<file path="src/rtl/irq_sched_148.sv">
// irq_sched_148: 8-input edge-triggered interrupt scheduler.
// Falling edges on irq_n latch into a pending register. The highest unmasked
// pending request is granted and held until acknowledged. A one-cycle HOLD
// follows every acknowledge. eo_n lets a lower-priority stage grant when this
// stage has nothing eligible.
module irq_sched_148 (
    input  logic       clk,
    input  logic       rst,
    input  logic [7:0] irq_n,
    input  logic       ei_n,
    input  logic [7:0] mask_in,
    input  logic       mask_wr,
    input  logic       ack,
    input  logic       ovf_clr,
    output logic       irq_valid,
    output logic [2:0] vec,
    output logic       gs_n,
    output logic       eo_n,
    output logic       ovf
);

    typedef enum logic [1:0] {
        IDLE  = 2'd0,
        GRANT = 2'd1,
        HOLD  = 2'd2
    } state_t;

    state_t     state_q;
    logic [7:0] prev_n_q;
    logic [7:0] pending_q;
    logic [7:0] pending_d;
    logic [7:0] mask_q;
    logic       ovf_q;
    logic       ovf_d;
    logic       valid_q;
    logic [2:0] vec_q;

    logic [7:0] fall;
    logic [7:0] cand;
    logic [7:0] clr;
    logic       cand_any;
    logic       ovf_set;
    logic [2:0] sel;

    // A request line is new when it was high last cycle and is low now.
    assign fall     = prev_n_q & ~irq_n;
    assign cand     = pending_q & ~mask_q;
    assign cand_any = |cand;

    // Acknowledge clears only the bit currently being granted.
    genvar gi;
    generate
        for (gi = 0; gi < 8; gi++) begin : g_clr
            assign clr[gi] = (state_q == GRANT) && ack && (vec_q == 3'(gi));
        end
    endgenerate

    // A fresh edge wins over a clear of the same bit; it only overflows when
    // the bit was already pending and is not being retired this cycle.
    assign pending_d = (pending_q & ~clr) | fall;
    assign ovf_set   = |(fall & pending_q & ~clr);
    assign ovf_d     = ovf_set | (ovf_q & ~ovf_clr);

    // Priority encoder: the highest set candidate index wins.
    always_comb begin
        sel = 3'd0;
        for (int i = 0; i < 8; i++) begin
            if (cand[i]) begin
                sel = i[2:0];
            end
        end
    end

    // Edge history, pending set/clear, mask register and sticky overflow.
    always_ff @(posedge clk) begin
        if (rst) begin
            prev_n_q  <= 8'hFF;
            pending_q <= 8'h00;
            mask_q    <= 8'h00;
            ovf_q     <= 1'b0;
        end else begin
            prev_n_q  <= irq_n;
            pending_q <= pending_d;
            if (mask_wr) begin
                mask_q <= mask_in;
            end
            ovf_q     <= ovf_d;
        end
    end

    // Grant FSM with registered valid/vec; vec is frozen for the whole grant.
    always_ff @(posedge clk) begin
        if (rst) begin
            state_q <= IDLE;
            valid_q <= 1'b0;
            vec_q   <= 3'd0;
        end else begin
            case (state_q)
                IDLE: begin
                    if (!ei_n && cand_any) begin
                        state_q <= GRANT;
                        valid_q <= 1'b1;
                        vec_q   <= sel;
                    end
                end
                GRANT: begin
                    if (ack) begin
                        state_q <= HOLD;
                        valid_q <= 1'b0;
                    end
                end
                HOLD: begin
                    state_q <= IDLE;
                end
                default: begin
                    state_q <= IDLE;
                    valid_q <= 1'b0;
                end
            endcase
        end
    end

    // Cascade: pass enable down only when idle with nothing eligible here.
    assign eo_n      = ~(~ei_n & ~cand_any & (state_q == IDLE));
    assign irq_valid = valid_q;
    assign vec       = vec_q;
    assign gs_n      = ~valid_q;
    assign ovf       = ovf_q;

endmodule
</file>
<file path="config.mk">
export PLATFORM = ihp-sg13g2
export DESIGN_NAME = irq_sched_148
export DESIGN_NICKNAME = d
export VERILOG_FILES = /design/src/rtl/irq_sched_148.sv
export SDC_FILE = /design/constraint.sdc
export NUM_CORES = 1
export LEC_CHECK = 0
export BUFFER_PORTS_ARGS = -buffer_cell sg13g2_buf_4
export CORE_AREA = 18 18 124 127
export DETAILED_ROUTE_END_ITERATION = 10
export DIE_AREA = 0 0 142 145
export GPL_TIMING_DRIVEN = 0
export MAX_ROUTING_LAYER = Metal4
export PLACE_DENSITY = 0.45
export SLEW_MARGIN = 30
export SYNTH_ARGS = -nofsm -noshare
export SYNTH_HDL_FRONTEND = slang
export SYNTH_SLANG_ARGS = --single-unit
</file>
<file path="constraint.sdc">
create_clock -name clk -period 1.2 [get_ports clk]
set_input_delay 0.24 -clock clk [delete_from_list [all_inputs] [get_ports clk]]
set_output_delay 0.24 -clock clk [all_outputs]
set_load 0.01 [all_outputs]
</file>
==> qor.yml, run 1 <==
yosys:
  synth_area_sq_um: 2730
  syn_inst: 166
  yosys_warnings: 1
  ys_seq_area_share_pct: 55.7
  ys_ff_latch: 31
  avgSynthCellArea_sq_um: 16.4
  yosysUniqueCellTypes: 25
sta:
  tns_ns: 0
  whs_ns: 0.190
  slew_headroom_pct: 90.3
  final-hold-violation-count: 0
  fin_skew_ns: 0.00339
  rsz0062_at_grt: "true"
  fmax_mhz: 847
  period_minus_slack_ns: 1.18
  finalCritPeriodShare_pct: 98.4
  worstMarginPinSlew_ns: 0.244
  setup_viol: 0
  slew_viol_final: 0
  fanout_violations: 0
worst_setup_path:
  critPathArrivalTime_ns: 0.94
  critPathLaunch: "pending_q[2]"
  reg2reg_slack_ns: 0.06
  worstSetupEndpoint: "eo_n"
  cp-end-kind: "output port"
  critPathLaunchType: "register"
  cp.required_ns: 0.96
  cp_max_fo: 2
  reg2reg_to: "vec[0]"
  critical_path_class: "register to output port"
  reg2reg_from: "pending_q[2]"
  reg2regPathDepth: 8
pwr:
  power_density_nw_per_um2: 625
  leakagePower_nw: 480
  ir_drop_mv: 9.54
clock_network:
  clockRootBuffer: "buf_4"
  clock_path_buffers: 2
  insertion_delay_ns: 0.22
  cts_buffers: 9
  path_clk_slew_ns: 0.04
  ctsHoldBuffers: 0
  htree_levels: 3
  cts_sinks: 31
  cts_tree: "built"
routing:
  wl_metal3_microns: 2250
  ant_nets: 0
  highest_layer: "Metal4"
  num_vias: 1202
  drtIter0Drc: 32
  wl_microns: 5300
  firstDrtPassIters: 4
  drc_errors: 0
  metal4_length_microns: 7
  wl_per_cell_microns: 21.5
  wl_metal2_microns: 3040
  vias_per_cell: 4.89
floorplan:
  initial_core_util_pct: 24.4
  core-area_sq_um: 11200
  tap_cells: 0
  die_area_sq_um: 20600
  num_rows: 28
  die_x_microns: 142
  io_pins: 29
  die_h_microns: 145
cells_and_area:
  instances_no_fill: 246
  fin_area_sq_um: 3660
  antennaDiodeCount: 0
  syn_to_final_growth_pct: 34.2
  drive_gt1_share_pct: 23.6
  final_nets: 269
grt:
  grt_max_degree: 9
  grt_antenna_before_repair: 0
  grt_usage_pct: 5.34
  grt-ovfl-total: 0
  grt_pass1_wl_microns: 8350
  grt_pass1_vias: 1367
flow_run:
  drv_cap: 0
placed_design:
  dpl-instance-area_sq_um: 3390
  io_buffers: 28
  hpwl_microns: 4090
  placed_cells_incl_taps: 229
  gp_congestion: 0.565
run_status:
  outcome: "finished clean"
worst_hold_path:
  hp-class: "primary input to register"
  min_from: "mask_in[0]"
## worst max-delay path, stage by stage (launching register included)
cell and delay, ns:
dfrbpq_2 0.19, nor2b_1 0.08, or4_1 0.22, nor2_2 0.07
nand2_2 0.06, buf_4 0.09
## layout make-up
type | instances | area, sq um
Clock buffer | 9 | 131
Clock inverter | 1 | 5.44
Timing Repair Buffer | 40 | 503
Sequential cell | 31 | 1530
Inverter | 11 | 59.9
Tie cell | 31 | 225
Buffer | 5 | 36.3
Multi-Input combinational cell | 118 | 1170
Fill cell | 780 | 7520
## cells by family (layout without fill, tap and decap cells)
kind of cell	after synthesis	count (layout)	synth area share [%]
AO/OA/AOI/OAI	30	30	10.5
buffers and inverters	16	66	3.53
flip-flops	31	31	55.7
other	1	31	0.266
AND/OR/NAND/NOR	88	88	30.0
## placed cells by master (no fill, tap or decap), drive strengths merged
cell / count
nand3b: 1
nand2b: 24
a21o: 1
or4: 1
buf: 54
nand2: 12
and4: 1
nor2b: 12
and2: 2
a221oi: 1
nand3: 1
a22oi: 2
nor3: 12
or2: 11
inv: 12
nand4: 1
nor4: 1
tiehi: 31
or3: 3
a21oi: 16
o21ai: 10
nor2: 6
dfrbpq: 31
## per-stage QoR
step,total power [W],utilization (%),worst slack [ns]
global route,0.00240,32.7,-0.0655
floorplan,0.00164,-,0.186
CTS,0.00230,32.1,-0.0142
global placement,0.00175,30.0,-0.0395
finish,0.00229,32.7,0.0197
detailed placement,0.00175,30.3,-0.106
## synth_stat cells (all sizes together)
master  number  area [sq um]
a21o         1          12.7
or2         11          99.8
nand2       12          87.1
buf          5          36.3
o21ai       10          90.7
nand4        1          10.9
nor3        12           116
tiehi        1          7.26
and2         2          18.1
dfrbpq      31          1520
and4         1          14.5
nor2b       12           109
nand3b       1          12.7
nor4         1          10.9
a221oi       1          14.5
or4          1          14.5
nand3        1          9.07
a22oi        2          21.7
a21oi       16           145
nand2b      24           234
nor2         6          43.5
inv         11          59.9
or3          3          38.1
## where the power goes
part           switching [W]  internal [W]
sequential         0.0000340       0.00146
combinational       0.000125      0.000148
clock               0.000243      0.000276
total               0.000402       0.00188
## registers in the layout, indices dropped and copies added, names as in the netlist
signal	count
vec	3
mask_q	8
prev_n_q	8
pending_q	8
state_q	2
ovf	1
irq_valid	1
## layer usage
metal / vias to the layer above / track usage, %
Metal5: - / -
Metal3: 2 / 6.02
Metal1: 709 / -
Metal4: 0 / 0
Metal2: 491 / 9.82
## repair_timing
item | CTS | global route
gates resized for setup | 7 | 10
setup buffers | 4 | 3
endpoints found under the setup margin | 2 | 7
pin swaps | 2 | 5
## how the worst min path moves through the flow
stage,to,cells after the start,slack [ns]
final,mask_q[0],3,0.19
after global routing,mask_q[4],3,0.17
after CTS,mask_q[0],3,0.18
after detailed placement,mask_q[1],2,0.30
after global placement,mask_q[1],2,0.30
after floorplan,mask_q[5],2,0.28
Power figures use the tool's default switching activity.
==> run 2, diff against run 1 <==
==> constraint.sdc (replaced) <==
create_clock -name clk -period 1.4 [get_ports clk]
set_input_delay 0.28 -clock clk [delete_from_list [all_inputs] [get_ports clk]]
set_output_delay 0.28 -clock clk [all_outputs]
set_load 0.01 [all_outputs]
==> qor.yml, run 2 (synthesis gave the netlist of run 1 again) <==
flow_run:
  drv_cap: 0  # unchanged
floorplan:
  core-area_sq_um: 11200  # unchanged
  die_x_microns: 142  # unchanged
  num_rows: 28  # unchanged
  die_area_sq_um: 20600  # unchanged
  initial_core_util_pct: 24.4  # unchanged
  die_h_microns: 145  # unchanged
  io_pins: 29  # unchanged
  tap_cells: 0  # unchanged
cells_and_area:
  syn_to_final_growth_pct: 29.2  # was 34.2%
  largestRegisters: "mask_q (8), pending_q (8), prev_n_q (8)"  # unchanged
  antennaDiodeCount: 0  # unchanged
  instances_no_fill: 239  # was 246
  final_nets: 262  # was 269
  final_common_cell: "buf_4"  # unchanged
  drive_gt1_share_pct: 17.2  # was 23.6%
  layout_common_cells: "buf_4, dfrbpq_1, tiehi, nand2b_1, a21oi_1"  # was buf_4, tiehi, dfrbpq_1, nand2b_1, a21oi_1
sta:
  fmax_mhz: 793
  final-hold-violation-count: 0  # unchanged
  fanout_violations: 0  # unchanged
  worstMarginPinSlew_ns: 0.316  # was 0.244 ns
  setup_viol: 0  # unchanged
  finalCritPeriodShare_pct: 90.1
  setup_ws_ns: 0.139  # was 0.0197 ns
  slew_viol_final: 0  # unchanged
  period_minus_slack_ns: 1.26
  whs_ns: 0.226  # was 0.190 ns
  rsz0062_at_grt: "false"  # was true
  fin_skew_ns: 0.00361  # was 0.00339 ns
  tns_ns: 0  # unchanged
  slew_headroom_pct: 87.4  # was 90.3%
routing:
  drtIter0Drc: 47  # was 32
  wl_per_cell_microns: 21.7  # was 21.5 microns
  metal4_length_microns: 10  # was 7 microns
  wl_microns: 5180  # was 5300 microns
  vias_per_cell: 4.88  # was 4.89
  wl_metal3_microns: 2220  # was 2250 microns
  ant_nets: 0  # unchanged
  wl_metal2_microns: 2950  # was 3040 microns
  num_vias: 1167  # was 1202
  firstDrtPassIters: 4  # unchanged
  drc_errors: 0  # unchanged
worst_setup_path:
  reg2reg_slack_ns: 0.17  # was 0.06 ns
  critPathLaunchType: "register"  # unchanged
  worst-path-buf-inv: 1  # unchanged
  critPathArrivalTime_ns: 0.98  # was 0.94 ns
  cp_max_fo: 3  # was 2
  reg2reg_from: "state_q[1]"  # was pending_q[2]
  critPathLaunch: "pending_q[3]"  # was pending_q[2]
  cp_slowest_stage_delay_ns: 0.22  # about the same
  cp_cell_sequence: "nor2b_1 -> or4_1 -> nor2_1 -> nand2_1 -> buf_4"  # was nor2b_1 -> or4_1 -> nor2_2 -> nand2_2 -> buf_4
  cp-end-kind: "output port"  # unchanged
  cp.required_ns: 1.12  # was 0.96 ns
  slowest_stage: "or4_1"  # unchanged
  crit_family: "simple AND/OR/NAND/NOR gates"  # unchanged
  critical_path_class: "register to output port"  # unchanged
clock_network:
  cts_setup_buffers: 0  # was 4
  clockRootBuffer: "buf_4"  # unchanged
  cts_buffers: 9  # unchanged
  cts_sinks: 31  # unchanged
  insertion_delay_ns: 0.23  # was 0.22 ns
  htree_levels: 3  # unchanged
  path_clk_slew_ns: 0.04  # about the same
  ctsHoldBuffers: 0  # unchanged
  ctsResizeCount: 0  # was 7
  clock_path_buffers: 2  # unchanged
  cts_tree: "built"  # unchanged
pwr:
  power_density_nw_per_um2: 549  # was 625 nW/um^2
  p_total_w: 0.00193  # was 0.00229 W
  ir_drop_mv: 7.51  # was 9.54 mV
  leakagePower_nw: 486  # was 480 nW
placed_design:
  placed_cells_incl_taps: 229  # unchanged
  hpwl_microns: 4090  # unchanged
  io_buffers: 28  # unchanged
  post-place-ws_ns: 0.0544  # was -0.106 ns
  gp_congestion: 0.565  # unchanged
grt:
  grt_pass1_wl_microns: 8040  # was 8350 microns
  grt_pass1_vias: 1328  # was 1367
  grt-ovfl-total: 0  # unchanged
  grt_antenna_before_repair: 0  # unchanged
  grt_usage_pct: 5.17  # was 5.34%
  grt_max_degree: 9  # unchanged
run_status:
  outcome: "finished clean"  # unchanged
worst_hold_path:
  hp-class: "primary input to register"  # unchanged
  min_from: "mask_in[0]"  # unchanged
## run 2: cell count changes in the layout (fill, tap and decap cells not counted), sizes merged
cell	previous run	this run
buf	54	47
## run 2: per-layer routing
metal / share of wire [%] / up-vias / global-route usage, %
Metal2: 57 / 470 / 9.34
Metal1: - / 694 / -
Metal3: 43 / 3 / 5.95
Metal5: 0 / - / -
Metal4: 0.19 / 0 / 0
## run 2: layout make-up
cell class                      instances  area (sq um)
Fill cell                             788          7650
Sequential cell                        31          1520
Multi-Input combinational cell        118          1100
Timing Repair Buffer                   33           443
Tie cell                               31           225
Clock buffer                            9           131
Inverter                               11          59.9
Buffer                                  5          36.3
Clock inverter                          1          5.44
## run 2: worst reg2reg max path, stage by stage, from the launching register on
cell	delay [ns]
dfrbpq_1	0.20
nand3b_1	0.11
buf_1	0.09
buf_1	0.14
nor3_1	0.21
nor3_1	0.08
nor4_1	0.18
a21oi_1	0.09
## run 2: stage by stage
stage               instance area (sq um)  util (%)
global placement                     3350      30.0
CTS                                  3520      31.5
finish                               3520      31.5
detailed placement                   3390      30.3
global route                         3520      31.5
floorplan                            2940         -
## run 2: worst paths after layout
path,endpoint,cells after the start
max,eo_n,5
min,mask_q[0],3
max reg2reg,ovf,7
min reg2reg,mask_q[5],2
## run 2: power breakdown
part | internal, W | switching (W) | total [W]
combinational | 0.000115 | 0.0000962 | 0.000211
sequential | 0.00125 | 0.0000286 | 0.00128
clock | 0.000236 | 0.000211 | 0.000448
==> run 3, diff against run 2 <==
--- a/config.mk
+++ b/config.mk
@@ -9,7 +9,6 @@
 export CORE_AREA = 18 18 124 127
 export DETAILED_ROUTE_END_ITERATION = 10
 export DIE_AREA = 0 0 142 145
-export GPL_TIMING_DRIVEN = 0
 export MAX_ROUTING_LAYER = Metal4
 export PLACE_DENSITY = 0.45
 export SLEW_MARGIN = 30
==> qor.yml, run 3 (synthesis gave the netlist of run 1 again) <==
run_status:
  outcome: "finished clean"  # unchanged
worst_setup_path:
  reg2regPathDepth: 5  # was 7
  worst-path-buf-inv: 1  # unchanged
  critPathArrivalTime_ns: 0.98  # about the same
  reg2reg_from: "pending_q[2]"  # was state_q[1]
  slowest_stage: "or4_1"  # unchanged
  critical_path_class: "register to output port"  # unchanged
  reg2reg_slack_ns: 0.26  # was 0.17 ns
  cp_max_fo: 4  # was 3
  reg2reg_to: "vec[0]"  # was ovf
  cp-end-kind: "output port"  # unchanged
  crit_family: "simple AND/OR/NAND/NOR gates"  # unchanged
  cp_slowest_stage_delay_ns: 0.22  # about the same
  cp_cell_sequence: "nor2b_1 -> or4_1 -> nor2_1 -> nand2_1 -> buf_4"  # unchanged
  cp.required_ns: 1.12  # about the same
  critPathLaunchType: "register"  # unchanged
sta:
  fmax_mhz: 794  # was 793 MHz
  rsz0062_at_grt: "false"  # unchanged
  fanout_violations: 0  # unchanged
  setup_viol: 0  # unchanged
  fin_skew_ns: 0.00397  # was 0.00361 ns
  setup_ws_ns: 0.141  # was 0.139 ns
  slew_viol_final: 0  # unchanged
  finalCritPeriodShare_pct: 89.9  # was 90.1%
  tns_ns: 0  # unchanged
  period_minus_slack_ns: 1.26  # about the same
  worstMarginPinSlew_ns: 0.318  # was 0.316 ns
  slew_headroom_pct: 87.3  # was 87.4%
  final-hold-violation-count: 0  # unchanged
flow_run:
  drv_cap: 0  # unchanged
floorplan:
  die_x_microns: 142  # unchanged
  initial_core_util_pct: 24.4  # unchanged
  num_rows: 28  # unchanged
  die_area_sq_um: 20600  # unchanged
  io_pins: 29  # unchanged
  die_h_microns: 145  # unchanged
  core-area_sq_um: 11200  # unchanged
  tap_cells: 0  # unchanged
placed_design:
  gp_congestion: 0.564  # was 0.565
  hpwl_microns: 3950  # was 4090 microns
  placed_cells_incl_taps: 228  # was 229
  io_buffers: 28  # unchanged
  post-place-ws_ns: 0.130  # was 0.0544 ns
pwr:
  p_total_w: 0.00193  # about the same
  ir_drop_mv: 1.97  # was 7.51 mV
  leakagePower_nw: 490  # was 486 nW
  power_density_nw_per_um2: 549  # about the same
clock_network:
  insertion_delay_ns: 0.22  # was 0.23 ns
  cts_setup_buffers: 0  # unchanged
  cts_buffers: 9  # unchanged
  clock_path_buffers: 2  # unchanged
  cts_tree: "built"  # unchanged
  path_clk_slew_ns: 0.04  # about the same
  ctsResizeCount: 0  # unchanged
  htree_levels: 3  # unchanged
  cts_sinks: 31  # unchanged
  clockRootBuffer: "buf_4"  # unchanged
  ctsHoldBuffers: 0  # unchanged
cells_and_area:
  drive_gt1_share_pct: 17.2  # about the same
  final_util_pct: 31.4  # was 31.5%
  syn_to_final_growth_pct: 29.0  # was 29.2%
  layout_common_cells: "buf_4, dfrbpq_1, tiehi, nand2b_1, a21oi_1"  # unchanged
  antennaDiodeCount: 0  # unchanged
  instances_no_fill: 238  # was 239
  final_common_cell: "buf_4"  # unchanged
  largestRegisters: "mask_q (8), pending_q (8), prev_n_q (8)"  # unchanged
  final_nets: 261  # was 262
  nFillCells: 764  # was 788
grt:
  grt-ovfl-total: 0  # unchanged
  grt_pass1_wl_microns: 7860  # was 8040 microns
  grt_max_degree: 9  # unchanged
  grt_antenna_before_repair: 0  # unchanged
  grt_usage_pct: 5.06  # was 5.17%
  grt_pass1_vias: 1307  # was 1328
routing:
  wl_metal3_microns: 2090  # was 2220 microns
  firstDrtPassIters: 4  # unchanged
  ant_nets: 0  # unchanged
  wl_per_cell_microns: 20.4  # was 21.7 microns
  wl_metal2_microns: 2750  # was 2950 microns
  drtIter0Drc: 28  # was 47
  vias_per_cell: 4.91  # was 4.88
  highest_layer: "Metal4"  # unchanged
  metal4_length_microns: 25  # was 10 microns
  num_vias: 1169  # was 1167
  drc_errors: 0  # unchanged
  wl_microns: 4870  # was 5180 microns
worst_hold_path:
  hp-class: "primary input to register"  # unchanged
  min_delay_worst_endpoint: "pending_q[0]"  # was mask_q[0]
  min_from: "rst"  # was mask_in[0]
  min_path_cells: 2  # was 3
==> run 3: cell types whose count changed in the layout (fill, tap and decap cells not counted), sizes merged <==
cell	before	now
buf	47	46
==> run 3: where the power goes <==
group | internal [W] | switching (W)
Clock | 0.000237 | 0.000209
Combinational | 0.000114 | 0.0000931
Sequential | 0.00125 | 0.0000281
==> run 3: area by class of cell <==
cell class              instances  area [sq um]  area share, %
multi-input cells             118          1100           31.4
clock buffers                   9           131           3.72
tie cells                      31           225           6.40
flip-flops and latches         31          1520           43.2
clock inverters                 1          5.44          0.155
repair buffers                 37           472           13.4
inverters                      11          59.9           1.70
==> run 3: stage by stage <==
| step | hold slack [ns] | area, sq um |
|---|---|---|
| after floorplan | 0.280 | 2940 |
| after global placement | 0.298 | 3380 |
| after detailed placement | 0.296 | 3380 |
| after CTS | 0.208 | 3510 |
| after global routing | 0.192 | 3510 |
| final | 0.212 | 3510 |
==> run 3: worst max-delay path by stage <==
stage | to | slack (ns) | start | cells after the start
final | eo_n | 0.14 | pending_q[2] | 5
after global routing | eo_n | 0.02 | pending_q[2] | 5
after CTS | eo_n | 0.1 | pending_q[2] | 5
after detailed placement | ovf | 0.13 | ack | 8
after global placement | ovf | 0.15 | ack | 7
after floorplan | ovf | 0.35 | ack | 6
==> run 3: worst reg2reg max path, stage by stage, from the launching register on <==
cell and delay [ns]:
dfrbpq_1 0.21, nor2b_1 0.09, or4_1 0.22, o21ai_1 0.28, nor2b_1 0.19, nor3_2 0.04
==> run 3: routing by layer <==
| metal | up-vias | track usage [%] |
|---|---|---|
| Metal1 | 689 | - |
| Metal3 | 4 | 5.73 |
| Metal2 | 476 | 9.27 |
| Metal5 | - | - |
| Metal4 | 0 | 0 |
